===== src/rtl/wolfram_lut.sv =====
// wolfram_lut: runtime-reprogrammable N-input truth-table cell.
// It evaluates table_q[2^N_IN-1-in] and registers the result. The table is
// loaded bit-serially, MSB first, over a valid/ready handshake, and resets to INIT.
//
// Ports:
//   clk, rst       rising-edge clock, synchronous active-high reset
//   in_valid, in   evaluation request and logic inputs (in[N_IN-1] = in1)
//   out, out_valid registered result and its one-cycle update strobe
//   cfg_valid, cfg_ready, cfg_bit  serial table-load handshake
//   cfg_abort      discard the in-progress load
//   cfg_done       one-cycle pulse after a full table is committed
//   table_q        active table (readback)
//
// Optional feature macro: WOLFRAM_LUT_SHADOW_EN
//   defined   : bits collect in a shadow register and commit atomically
//   undefined : bits shift straight into the active table (no shadow)

module wolfram_lut #(
  parameter int unsigned               N_IN = 3,
  parameter logic [(1 << N_IN)-1:0]    INIT = 8'h69
) (
  input  logic                    clk,
  input  logic                    rst,
  input  logic                    in_valid,
  input  logic [N_IN-1:0]         in,
  output logic                    out,
  output logic                    out_valid,
  input  logic                    cfg_valid,
  output logic                    cfg_ready,
  input  logic                    cfg_bit,
  input  logic                    cfg_abort,
  output logic                    cfg_done,
  output logic [(1 << N_IN)-1:0]  table_q
);

  localparam int unsigned W  = 1 << N_IN;
  localparam int unsigned CW = $clog2(W) + 1;

  typedef enum logic [1:0] {
    ST_IDLE = 2'd0,
    ST_LOAD = 2'd1,
    ST_DONE = 2'd2
  } state_t;

  state_t          state_q;
  state_t          state_d;
  logic [CW-1:0]   count_q;
  logic [W-1:0]    table_r;
  logic            out_r;
  logic            out_valid_r;
  logic            done_r;
  logic [N_IN-1:0] idx;
  logic            abort_c;
  logic            accept_c;
  logic            commit_c;

`ifdef WOLFRAM_LUT_SHADOW_EN
  logic [W-1:0]    shadow_q;
`endif

  // Entry for input k sits at bit W-1-k, which is simply the bitwise inverse of k.
  assign idx = ~in;

  // Ready is forced low while rst is asserted so nothing is consumed in the reset cycle.
  assign cfg_ready = (state_q != ST_DONE) && !rst;

  // Abort beats a bit offered in the same cycle.
  assign abort_c  = cfg_abort && (state_q != ST_DONE);
  assign accept_c = cfg_valid && cfg_ready && !abort_c;
  assign commit_c = accept_c && (count_q == CW'(W - 1));

  assign out       = out_r;
  assign out_valid = out_valid_r;
  assign cfg_done  = done_r;
  assign table_q   = table_r;

  // Config FSM state register.
  always_ff @(posedge clk) begin
    if (rst) begin
      state_q <= ST_IDLE;
    end else begin
      state_q <= state_d;
    end
  end

  // Config FSM next-state logic.
  always_comb begin
    state_d = state_q;
    case (state_q)
      ST_IDLE: begin
        if (abort_c)       state_d = ST_IDLE;
        else if (accept_c) state_d = ST_LOAD;
      end
      ST_LOAD: begin
        if (abort_c)       state_d = ST_IDLE;
        else if (commit_c) state_d = ST_DONE;
      end
      ST_DONE: state_d = ST_IDLE;
      default: state_d = ST_IDLE;
    endcase
  end

  // Evaluation pipeline: lookup uses the table as it stands before this edge.
  always_ff @(posedge clk) begin
    if (rst) begin
      out_r       <= 1'b0;
      out_valid_r <= 1'b0;
    end else begin
      out_valid_r <= in_valid;
      if (in_valid) begin
        out_r <= table_r[idx];
      end
    end
  end

  // Load counter and done pulse.
  always_ff @(posedge clk) begin
    if (rst) begin
      count_q <= '0;
      done_r  <= 1'b0;
    end else begin
      done_r <= commit_c;
      if (abort_c || commit_c) begin
        count_q <= '0;
      end else if (accept_c) begin
        count_q <= count_q + CW'(1);
      end
    end
  end

`ifdef WOLFRAM_LUT_SHADOW_EN
  // Double-buffered table: shadow collects bits, active table changes only on commit.
  always_ff @(posedge clk) begin
    if (rst) begin
      shadow_q <= '0;
      table_r  <= INIT;
    end else if (abort_c) begin
      shadow_q <= '0;
    end else if (commit_c) begin
      shadow_q <= '0;
      table_r  <= {shadow_q[W-2:0], cfg_bit};
    end else if (accept_c) begin
      shadow_q <= {shadow_q[W-2:0], cfg_bit};
    end
  end
`else
  // Single-buffered table: accepted bits shift straight into the active table.
  always_ff @(posedge clk) begin
    if (rst) begin
      table_r <= INIT;
    end else if (accept_c) begin
      table_r <= {table_r[W-2:0], cfg_bit};
    end
  end
`endif

endmodule


===== config.mk =====
export PLATFORM = ihp-sg13g2
export DESIGN_NAME = wolfram_lut
export DESIGN_NICKNAME = d
export VERILOG_FILES = /design/src/rtl/wolfram_lut.sv
export SDC_FILE = /design/constraint.sdc
export NUM_CORES = 1
export LEC_CHECK = 0
export ABC_AREA = 0
export BUFFER_PORTS_ARGS = -buffer_cell sg13g2_buf_2
export CORE_MARGIN = 20
export CORE_UTILIZATION = 35
export DETAILED_ROUTE_END_ITERATION = 6
export SLEW_MARGIN = 25
export SYNTH_ARGS = -nofsm -noshare
export SYNTH_HDL_FRONTEND = slang
export SYNTH_SLANG_ARGS = --single-unit

===== constraint.sdc =====
create_clock -name clk -period 1.2 [get_ports clk]
set_input_delay 0.06 -clock clk [delete_from_list [all_inputs] [get_ports clk]]
set_output_delay 0.06 -clock clk [all_outputs]
set_load 0.02 [all_outputs]

# Word level (Yosys, flattened, before mapping)
# Index checks and enable logic that the tools add are counted.
# word_totals
output_inout_bits,12
word_cells,32
inputBits,9
ff_bits,17
# op_classes
reduce_logical,11
bitwise_logic,1
eq_ne,5
n_mux,7
magnitude_cmp,1
addsub,1
# op_table
cell,n
two-way mux 2 bit,4
!= test 3 bit (second input constant),2
logical AND 1 bit,5
adder 4 x 1 -> 4 bit (second input constant),1
equality test 4 x 3 -> 1 bit (second input constant),1
< comparator 3 x 4 -> 1 bit (second input constant),1
one-hot mux 2 bit (2 select lines),1
binary-select mux 1 bit (select 3 bit),1
NOT 3 bit,1
equality test 2 x 1 -> 1 bit (second input constant),1
logical NOT 1 bit,2
logical NOT 2 bit,1
!= test 2 bit (second input constant),1
AND reduction 2 bit,1
OR reduction 2 bit,1
logical OR 1 bit,1
two-way mux 1 bit,1

# Longest topological paths before layout
# Gate-level depths: netlist of the first run.
# logic_depth
word_depth,8
depth_mapped,5
depth_no_buf,4

# Least setup slack after synthesis of the first run
# OpenSTA, ideal clock, no wires.
# synth_path
path_kind,reg2reg
startpoint,register state_q[0]
endpoint,register count_q[2]
setup_ps,118
arrival_ps,720
path_stages_with_launch,6
slack_ps,363
required_time_ps,1082
period_less_slack_ps,837
n_path_buf,1
cell_sequence,dfrbpq_1 nand2b_2 and3_1 buf_8 nand3_1 mux2_1
# synth_between
elab_chain_cells,7
word_cells_on_any_way,9
classes_between,1 x eq/ne; 8 x reduce/logical
# synth_rtl
item,line,source
from (decl),45,state_t state_q;
from (signal assigned),82,state_q <= state_d;
!= test 2 bit (*),"65, 68",
"logical AND 1 bit, on equally long branches","65, 68",
logical AND 1 bit / logical NOT 1 bit (equally long branches),69,assign accept_c = cfg_valid && cfg_ready && !abort_c;
logical AND 1 bit,69,
logical AND 1 bit,70,assign commit_c = accept_c && (count_q == CW'(W - 1));
logical OR 1 bit,123,if (abort_c || commit_c) begin
OR reduction 2 bit (no source line),--,
to (signal assigned),126,count_q <= count_q + CW'(1);
to (decl),47,logic [CW-1:0] count_q;
# Every way passes the cells marked *; elsewhere a longest branch is shown, timed or not.
# A chain may end at the register's enable or synchronous reset.

# Final worst setup path of the first run
# layout_path
startpoint,register state_q[0]
endpoint,register table_r[4] (netlist: table_q[4])
# layout_between
elab_chain_cells,4
word_cells_on_any_way,6
classes_between,1 x eq/ne; 5 x reduce/logical
# layout_rtl
item,line,source
!= test 2 bit (*),"65, 68",
"logical AND 1 bit, on equally long branches","65, 68",
logical AND 1 bit / logical NOT 1 bit (equally long branches),69,
logical AND 1 bit (*),69,
to (signal assigned),152,"table_r <= {table_r[W-2:0], cfg_bit};"
to (decl),48,logic [W-1:0] table_r;
# Marked as above.

==> results of run 1 <==
## flip-flops by register name, summed over array words and instances, names as in the netlist
name / count
out_valid: 1
cfg_done: 1
state_q: 2
out: 1
count_q: 4
table_q: 8
## cell type report
type | count | share of cell area
Clock buffer | 5 | 0.0248
Clock inverter | 3 | 0.00894
Tie cell | 17 | 0.0675
Multi-Input combinational cell | 61 | 0.317
Timing Repair Buffer | 24 | 0.120
Inverter | 2 | 0.00596
Sequential cell | 17 | 0.456
## placed cells by master (no fill, tap or decap), drive strengths merged, types with 4 or more instances in the layout
cell and n:
nand3 6, nor2b 7, and2 4, nand2 18, tiehi 17, dfrbpq 17, nor2 4, a21oi 10
buf 28, inv 5
## final timing paths
kind	start	cells past startpoint	to	slack (ns)
hold / removal	cfg_abort	2	state_q[1]	0.03
setup reg to reg	state_q[0]	5	table_q[4]	0.26
setup / recovery	state_q[0]	5	table_q[4]	0.26
hold reg to reg	count_q[3]	2	count_q[3]	0.28
## critical path: stages, from the launching register on
cell and delay (ns):
dfrbpq_1 0.21, nand2b_2 0.12, and3_1 0.16, buf_1 0.17, nand2_1 0.09, a21oi_1 0.08
## stage by stage
stage	setup WS, ns	instances	power [uW]
floorplan	0.363	99	837
global placement	0.334	120	871
detailed placement	0.267	120	874
CTS	0.248	128	1090
global route	0.170	129	1130
finish	0.259	129	1090
## cells by family (layout without fill, tap and decap cells)
family	after synthesis	count (layout)	synth area share
compound gates	12	12	0.0744
xor+xnor	2	2	0.0199
buf+inv	4	34	0.0298
flops	17	17	0.569
mux	2	2	0.0385
other cells	1	17	0.00496
simple gates	45	45	0.263
## layer usage
layer | vias up | global-route usage | routed length [um]
Metal3 | 4 | 0.0536 | 1080
Metal4 | 0 | 0 | 12
Metal5 | - | 0 | 0
Metal2 | 291 | 0.110 | 1630
Metal1 | 364 | - | -
## power breakdown
| group | switching, uW | internal [uW] |
|---|---|---|
| registers | 9.82 | 768 |
| clock network | 131 | 90.3 |
| logic | 48.5 | 37.1 |
## repair_timing
item,in CTS,in global routing
hold endpoints to repair,0,1
gates resized for setup,0,0
hold buffers,0,1
==> flow_summary.toml, run 1 <==
[job]
drv_cap = 0

[layout]
drive_gt1_frac = 0.209
fin_area_um2 = 1830
multi_input_area_um2 = 579
nets = 137
fillers = 241
areaGrowthSynthToFinish_pct = 24.9
final-seq-area_um2 = 833
n_antenna_cell = 0
fin_util = 0.470

[placement]
gp_congestion = 0.474
place_area_um2 = 1750
dpl.hpwl_mm = 2.11
io_buffers = 20

[synthesis]
avgSynthCellArea_um2 = 17.6
synth.most_common_cell = "nand2_1"
synth_seq_area_share = 0.569
synthFlopType = "dfrbpq_1"
synth_cells = 83
synthTopCellsByCount = "nand2_1 (18), dfrbpq_1 (17), a21oi_1 (10)"
yosysUniqueCellTypes = 20
yosysTopAreaCell = "dfrbpq_1"
synth_area_um2 = 1460
yosys_register_bits = 17
synthTopCellsByArea = "dfrbpq_1 (57%), nand2_1 (8.9%), a21oi_1 (6.2%)"
ys_warn_count = 1
yosys.area.top_type_share = 0.569

[clock_tree]
cts_tree = "done"
cts_buffers = 5
cts_root_buffer = "buf_2"
cts_sinks = 17
postCtsSetupBuffers = 0
clock_latency_ns = 0.18
htreeDepth = 2
clock_path_buffers = 2
clkTransAtPathRegs_ns = 0.06

[global_route]
grt_max_degree = 9
antenna_found_initial = 0
grt_pass1_wl_mm = 4.46
grt-ovfl-total = 0
grt_pass1_vias = 701
grt.total_usage = 0.0388

[route]
postRouteAntennaNets = 0
first_iter_violations = 45
routedWlPerCell_um = 21.1
vias = 659
first_pass_iters = 3
vias_per_cell = 5.11
wl_mm = 2.72
drc_errors = 0

[sta]
slew_headroom = 0.918
hold-worst-slack_ns = 0.0345
fin_skew_ns = 0.00264
tightestPinTransition_ns = 0.206
finalCritPeriodShare = 0.784
drv_fanout = 0
max_freq_mhz = 1060
finalHoldViolCount = 0
rsz0062_at_grt = "false"
tns_ns = 0
drv_slew = 0
setup_viol = 0
fin_crit_ns = 0.941

[die]
die-area_um2 = 10900
fp.coreArea_um2 = 3890
die_h_um = 105
tapCellCount = 0
rows = 16
die_w_um = 105
start_util = 0.376
io_pins = 21

[critical_path]
crit_fanout = 8
start_kind = "flop"
arrival_ns = 1.00
critPathRequiredTime_ns = 1.26
endpoint_kind = "flop"
critPathKind = "reg2reg"

[outcome]
status = "finished clean"

[power]
power_density_nw_per_um2 = 594
ir_worst_vdd_v = 0.00432
power.leakage_uw = 0.135

[min_path]
hp-class = "in2reg"
Power figures use the tool's default switching activity.
==> run 2, diff against run 1 <==
Clock period 1.2 ns to 0.98 ns, I/O delays scaled along.
==> run 2 against run 1 <==
Maximum frequency rose by 6.9%. Setup slack got worse by 0.16 ns. Die area did not move. Critical path type unchanged. Utilization rose by 0.51 points. Register-to-register slack got worse by 0.16 ns. Highest routed layer unchanged. Final cell count rose by 0.78%. Clock-buffer cell count did not move. Largest power group unchanged.
==> flow_summary.toml, run 2 (same netlist as run 1, synthesis figures left out) <==
[layout]
fin_area_um2 = 1850
fin_util = 0.475
final-seq-area_um2 = 833
final_cell_mix = "buf_2 (27), nand2_1 (18), dfrbpq_1 (17), tiehi (17), a21oi_1 (10)"
nets = 138
n_antenna_cell = 0
largest_register_ffs = 8
drive_gt1_frac = 0.223
fillers = 262
areaGrowthSynthToFinish_pct = 26.3
multi_input_area_um2 = 579
final_common_cell = "buf_2"

[sta]
rsz0062_at_grt = "false"
setup_viol = 0
max_freq_mhz = 1140
tns_ns = 0
drv_slew = 0
finalHoldViolCount = 0
finalCritPeriodShare = 0.898
fin_crit_ns = 0.880
drv_fanout = 0
tightestPinTransition_ns = 0.193
hold-worst-slack_ns = 0.0197
fin_skew_ns = 0.00312
slew_headroom = 0.923

[clock_tree]
clock_path_buffers = 2
cts_sinks = 17
clock_latency_ns = 0.18
cts_root_buffer = "buf_2"
clkTransAtPathRegs_ns = 0.06
cts_buffers = 5
htreeDepth = 2
cts_tree = "done"
postCtsSetupBuffers = 0

[critical_path]
critPathRequiredTime_ns = 1.04
crit_chain = "nand2b_2 -> and3_1 -> buf_2 -> nand2_1 -> a21oi_1"
critPathMaxStageDelay_ns = 0.21
critPathKind = "reg2reg"
crit_fanout = 8
critPathSlowestCell = "dfrbpq_1"
endpoint_kind = "flop"
start_kind = "flop"
arrival_ns = 0.94

[global_route]
grt_pass1_vias = 686
antenna_found_initial = 0
grt-ovfl-total = 0
grt_max_degree = 9
grt_pass1_wl_mm = 4.13
grt.total_usage = 0.0366

[power]
sequentialPowerShare = 0.716
power_frac_comb = 0.082
ir_worst_vdd_v = 0.00290
intPower_uw = 1100
switching_share = 0.173
power.leakage_uw = 0.130
power.share.clock = 0.203
finalPower_uw = 1330
power_density_nw_per_um2 = 720
power.switching_uw = 230

[route]
postRouteAntennaNets = 0
first_iter_violations = 16
first_pass_iters = 5
drc_errors = 0
routedWlPerCell_um = 20.3
wl_mm = 2.64
vias_per_cell = 5.02
vias = 653

[die]
io_pins = 21
fp.coreArea_um2 = 3890
start_util = 0.376
tapCellCount = 0
die-area_um2 = 10900
die_h_um = 105
rows = 16
die_w_um = 105

[placement]
gp_congestion = 0.474
place_area_um2 = 1750
io_buffers = 20
dpl.hpwl_mm = 2.09

[job]
drv_cap = 0

[min_path]
hp-class = "in2reg"

[outcome]
status = "finished clean"
## run 2: path summary, 6_finish.rpt
path | start | end | slack, ns | depth (start not counted)
setup / recovery | state_q[0] | table_q[4] | 0.1 | 5
setup reg to reg | state_q[0] | table_q[4] | 0.1 | 5
hold / removal | cfg_abort | state_q[1] | 0.02 | 2
hold reg to reg | count_q[3] | count_q[3] | 0.27 | 2
## run 2: metal layers
metal,up-vias,wire (um),share of wire,global-route usage
Metal4,0,17,0.0064,0
Metal2,281,1570,0.60,0.105
Metal1,367,-,-,-
Metal5,-,0,0,0
Metal3,5,1050,0.40,0.0496
## run 2: stage by stage
stage,worst slack [ns],instances
3_5_place_dp,0.0652,120
2_1_floorplan,0.143,99
5_1_grt,0.0324,130
6_report,0.0996,130
4_1_cts,0.0487,128
3_3_place_gp,0.116,120
## run 2: power by group through the flow
stage               sequential (uW)  clock (uW)  combinational, uW
floorplan                       975           0               49.3
global placement                967           0                101
detailed placement              967           0                103
CTS                             952         279                104
global route                    952         307                119
finish                          952         269                108
## run 2: final cells by class
class | count | area share
clock buffer | 5 | 0.0246
clock inverter | 3 | 0.00884
inverter | 2 | 0.00589
multi-input combinational | 61 | 0.313
sequential | 17 | 0.451
tie | 17 | 0.0668
timing repair buffer | 25 | 0.130
## run 2: critical path, delay by kind of cell, from the launching register on
kind,cells,cell delay [ns]
AO/OA/AOI/OAI,1,0.08
flip-flops,1,0.21
AND/OR/NAND/NOR,3,0.35
buffers and inverters,1,0.13
## run 2: timing repair
item	CTS	global route
hold endpoints to repair	0	2
setup endpoints to repair	0	2
hold buffers	0	2
resized for setup	0	1
==> run 3, diff against run 2 <==
Clock period 0.98 ns to 1 ns, I/O delays scaled along.
==> run 3 against run 2 <==
Sequential cell count did not move. Clock skew grew 0.0078 ns. Utilization is 0.37 points higher. Combinational power about the same. Die area did not move. Hold slack improved by 0.030 ns. Non-clock buffer count up 1. Maximum frequency down 1.2%. Clock power increased by 2%.
==> flow_summary.toml, run 3 (same netlist as run 1, synthesis figures left out) <==
[critical_path]
critPathMaxStageDelay_ns = 0.21
timing.rr.end = "table_q[5]"
rr_startpoint = "state_q[0]"
r2r_slack_ns = 0.11
r2r_cells = 5
critPathRequiredTime_ns = 1.07
crit_top_cell = "nand3_1"
start_kind = "flop"
critPathKind = "reg2reg"
critPathSlowestCell = "dfrbpq_1"
endpoint_kind = "flop"
arrival_ns = 0.96
crit_end = "table_q[5]"
crit_path_start = "state_q[0]"
crit_chain = "nand2b_2 -> nand3_1 -> buf_1 -> nand2_1 -> nand3_1"
crit_fanout = 8

[power]
power_density_nw_per_um2 = 706
power.leakage_uw = 0.130
sequentialPowerShare = 0.710
power_frac_comb = 0.082
power.switching_uw = 235
intPower_uw = 1080
power.share.clock = 0.208
ir_worst_vdd_v = 0.00428
switching_share = 0.179

[clock_tree]
clkTransAtPathRegs_ns = 0.06
clock_latency_ns = 0.19
postCtsSetupBuffers = 0
cts_tree = "done"
htreeDepth = 2
cts_buffers = 5
cts_sinks = 17
cts_root_buffer = "buf_2"
clock_path_buffers = 2

[sta]
drv_fanout = 0
drv_slew = 0
max_freq_mhz = 1120
slew_headroom = 0.924
setup_viol = 0
finalCritPeriodShare = 0.891
fin_skew_ns = 0.0109
tns_ns = 0
rsz0062_at_grt = "false"
finalHoldViolCount = 0
tightestPinTransition_ns = 0.191
fin_crit_ns = 0.891

[route]
first_pass_iters = 4
drc_errors = 0
first_iter_violations = 26
wl_mm = 2.71
vias = 658
vias_per_cell = 5.02
routedWlPerCell_um = 20.7
postRouteAntennaNets = 0

[global_route]
grt_pass1_wl_mm = 4.23
grt_max_degree = 9
grt.total_usage = 0.0375
grt_pass1_vias = 674
antenna_found_initial = 0
grt-ovfl-total = 0

[placement]
gp_congestion = 0.474
dpl.hpwl_mm = 2.10
dp.cells = 120
io_buffers = 20

[die]
start_util = 0.376
die_h_um = 105
rows = 16
io_pins = 21
die_w_um = 105
tapCellCount = 0
die-area_um2 = 10900
fp.coreArea_um2 = 3890

[job]
drv_cap = 0

[min_path]
hp-class = "in2reg"

[layout]
final_common_cell = "buf_2"
drive_gt1_frac = 0.214
areaGrowthSynthToFinish_pct = 27.3
instances_no_fill = 131
n_antenna_cell = 0
nets = 139
final_cell_mix = "buf_2 (26), nand2_1 (18), dfrbpq_1 (17), tiehi (17), a21oi_1 (10)"
largest_register_ffs = 8

[outcome]
status = "finished clean"
==> run 3: power by group through the flow <==
stage          Combinational [uW]  Sequential, uW  Clock, uW
5_1_grt                       119             933        305
6_report                      107             933        274
3_5_place_dp                  100             948          0
2_1_floorplan                48.3             956          0
4_1_cts                       103             933        280
3_3_place_gp                 98.1             947          0
==> run 3: area by class of cell <==
class,instances,area (um2)
fillers,253,2030
flip-flops and latches,17,833
multi-input cells,61,579
repair buffers,26,254
tie cells,17,123
clock buffers,5,45.4
clock inverters,3,16.3
inverters,2,10.9
==> run 3: metrics by stage <==
step	hold slack, ns	power (uW)	setup WS (ns)	utilization	area [um2]
after floorplan	0.103	1000	0.163	-	1580
after global placement	0.196	1050	0.136	0.450	1750
after detailed placement	0.200	1050	0.0784	0.450	1750
after CTS	0.00427	1320	0.0630	0.470	1830
after global routing	0.0552	1360	0.0268	0.479	1860
final	0.0500	1310	0.109	0.479	1860
==> run 3: metal layers <==
metal   global-route usage  wire length [um]  up-vias
Metal5                   0                 0        -
Metal4             0.00136                44        0
Metal3              0.0489              1040       10
Metal2               0.108              1620      278
Metal1                   -                 -      370
==> run 3: worst min-delay path by stage <==
stage               startpoint          to  slack [ns]  depth (start not counted)
detailed placement         rst  table_q[4]        0.20                          2
finish                 cfg_bit  table_q[0]        0.05                          3
CTS                   in_valid         out       0.004                          2
global placement           rst  table_q[4]        0.20                          2
floorplan                  rst  table_q[1]        0.10                          1
global route           cfg_bit  table_q[0]        0.06                          3
==> run 3: repair_timing <==
action,in CTS,in global routing
hold endpoints to repair,1,2
gates resized for setup,0,1
setup endpoints to repair,0,1
hold buffers,1,2
==> run 3: critical path, delay by kind of cell (launching register included) <==
kind	cells	cell delay [ns]
simple gates	4	0.40
flops	1	0.21
buf+inv	1	0.17
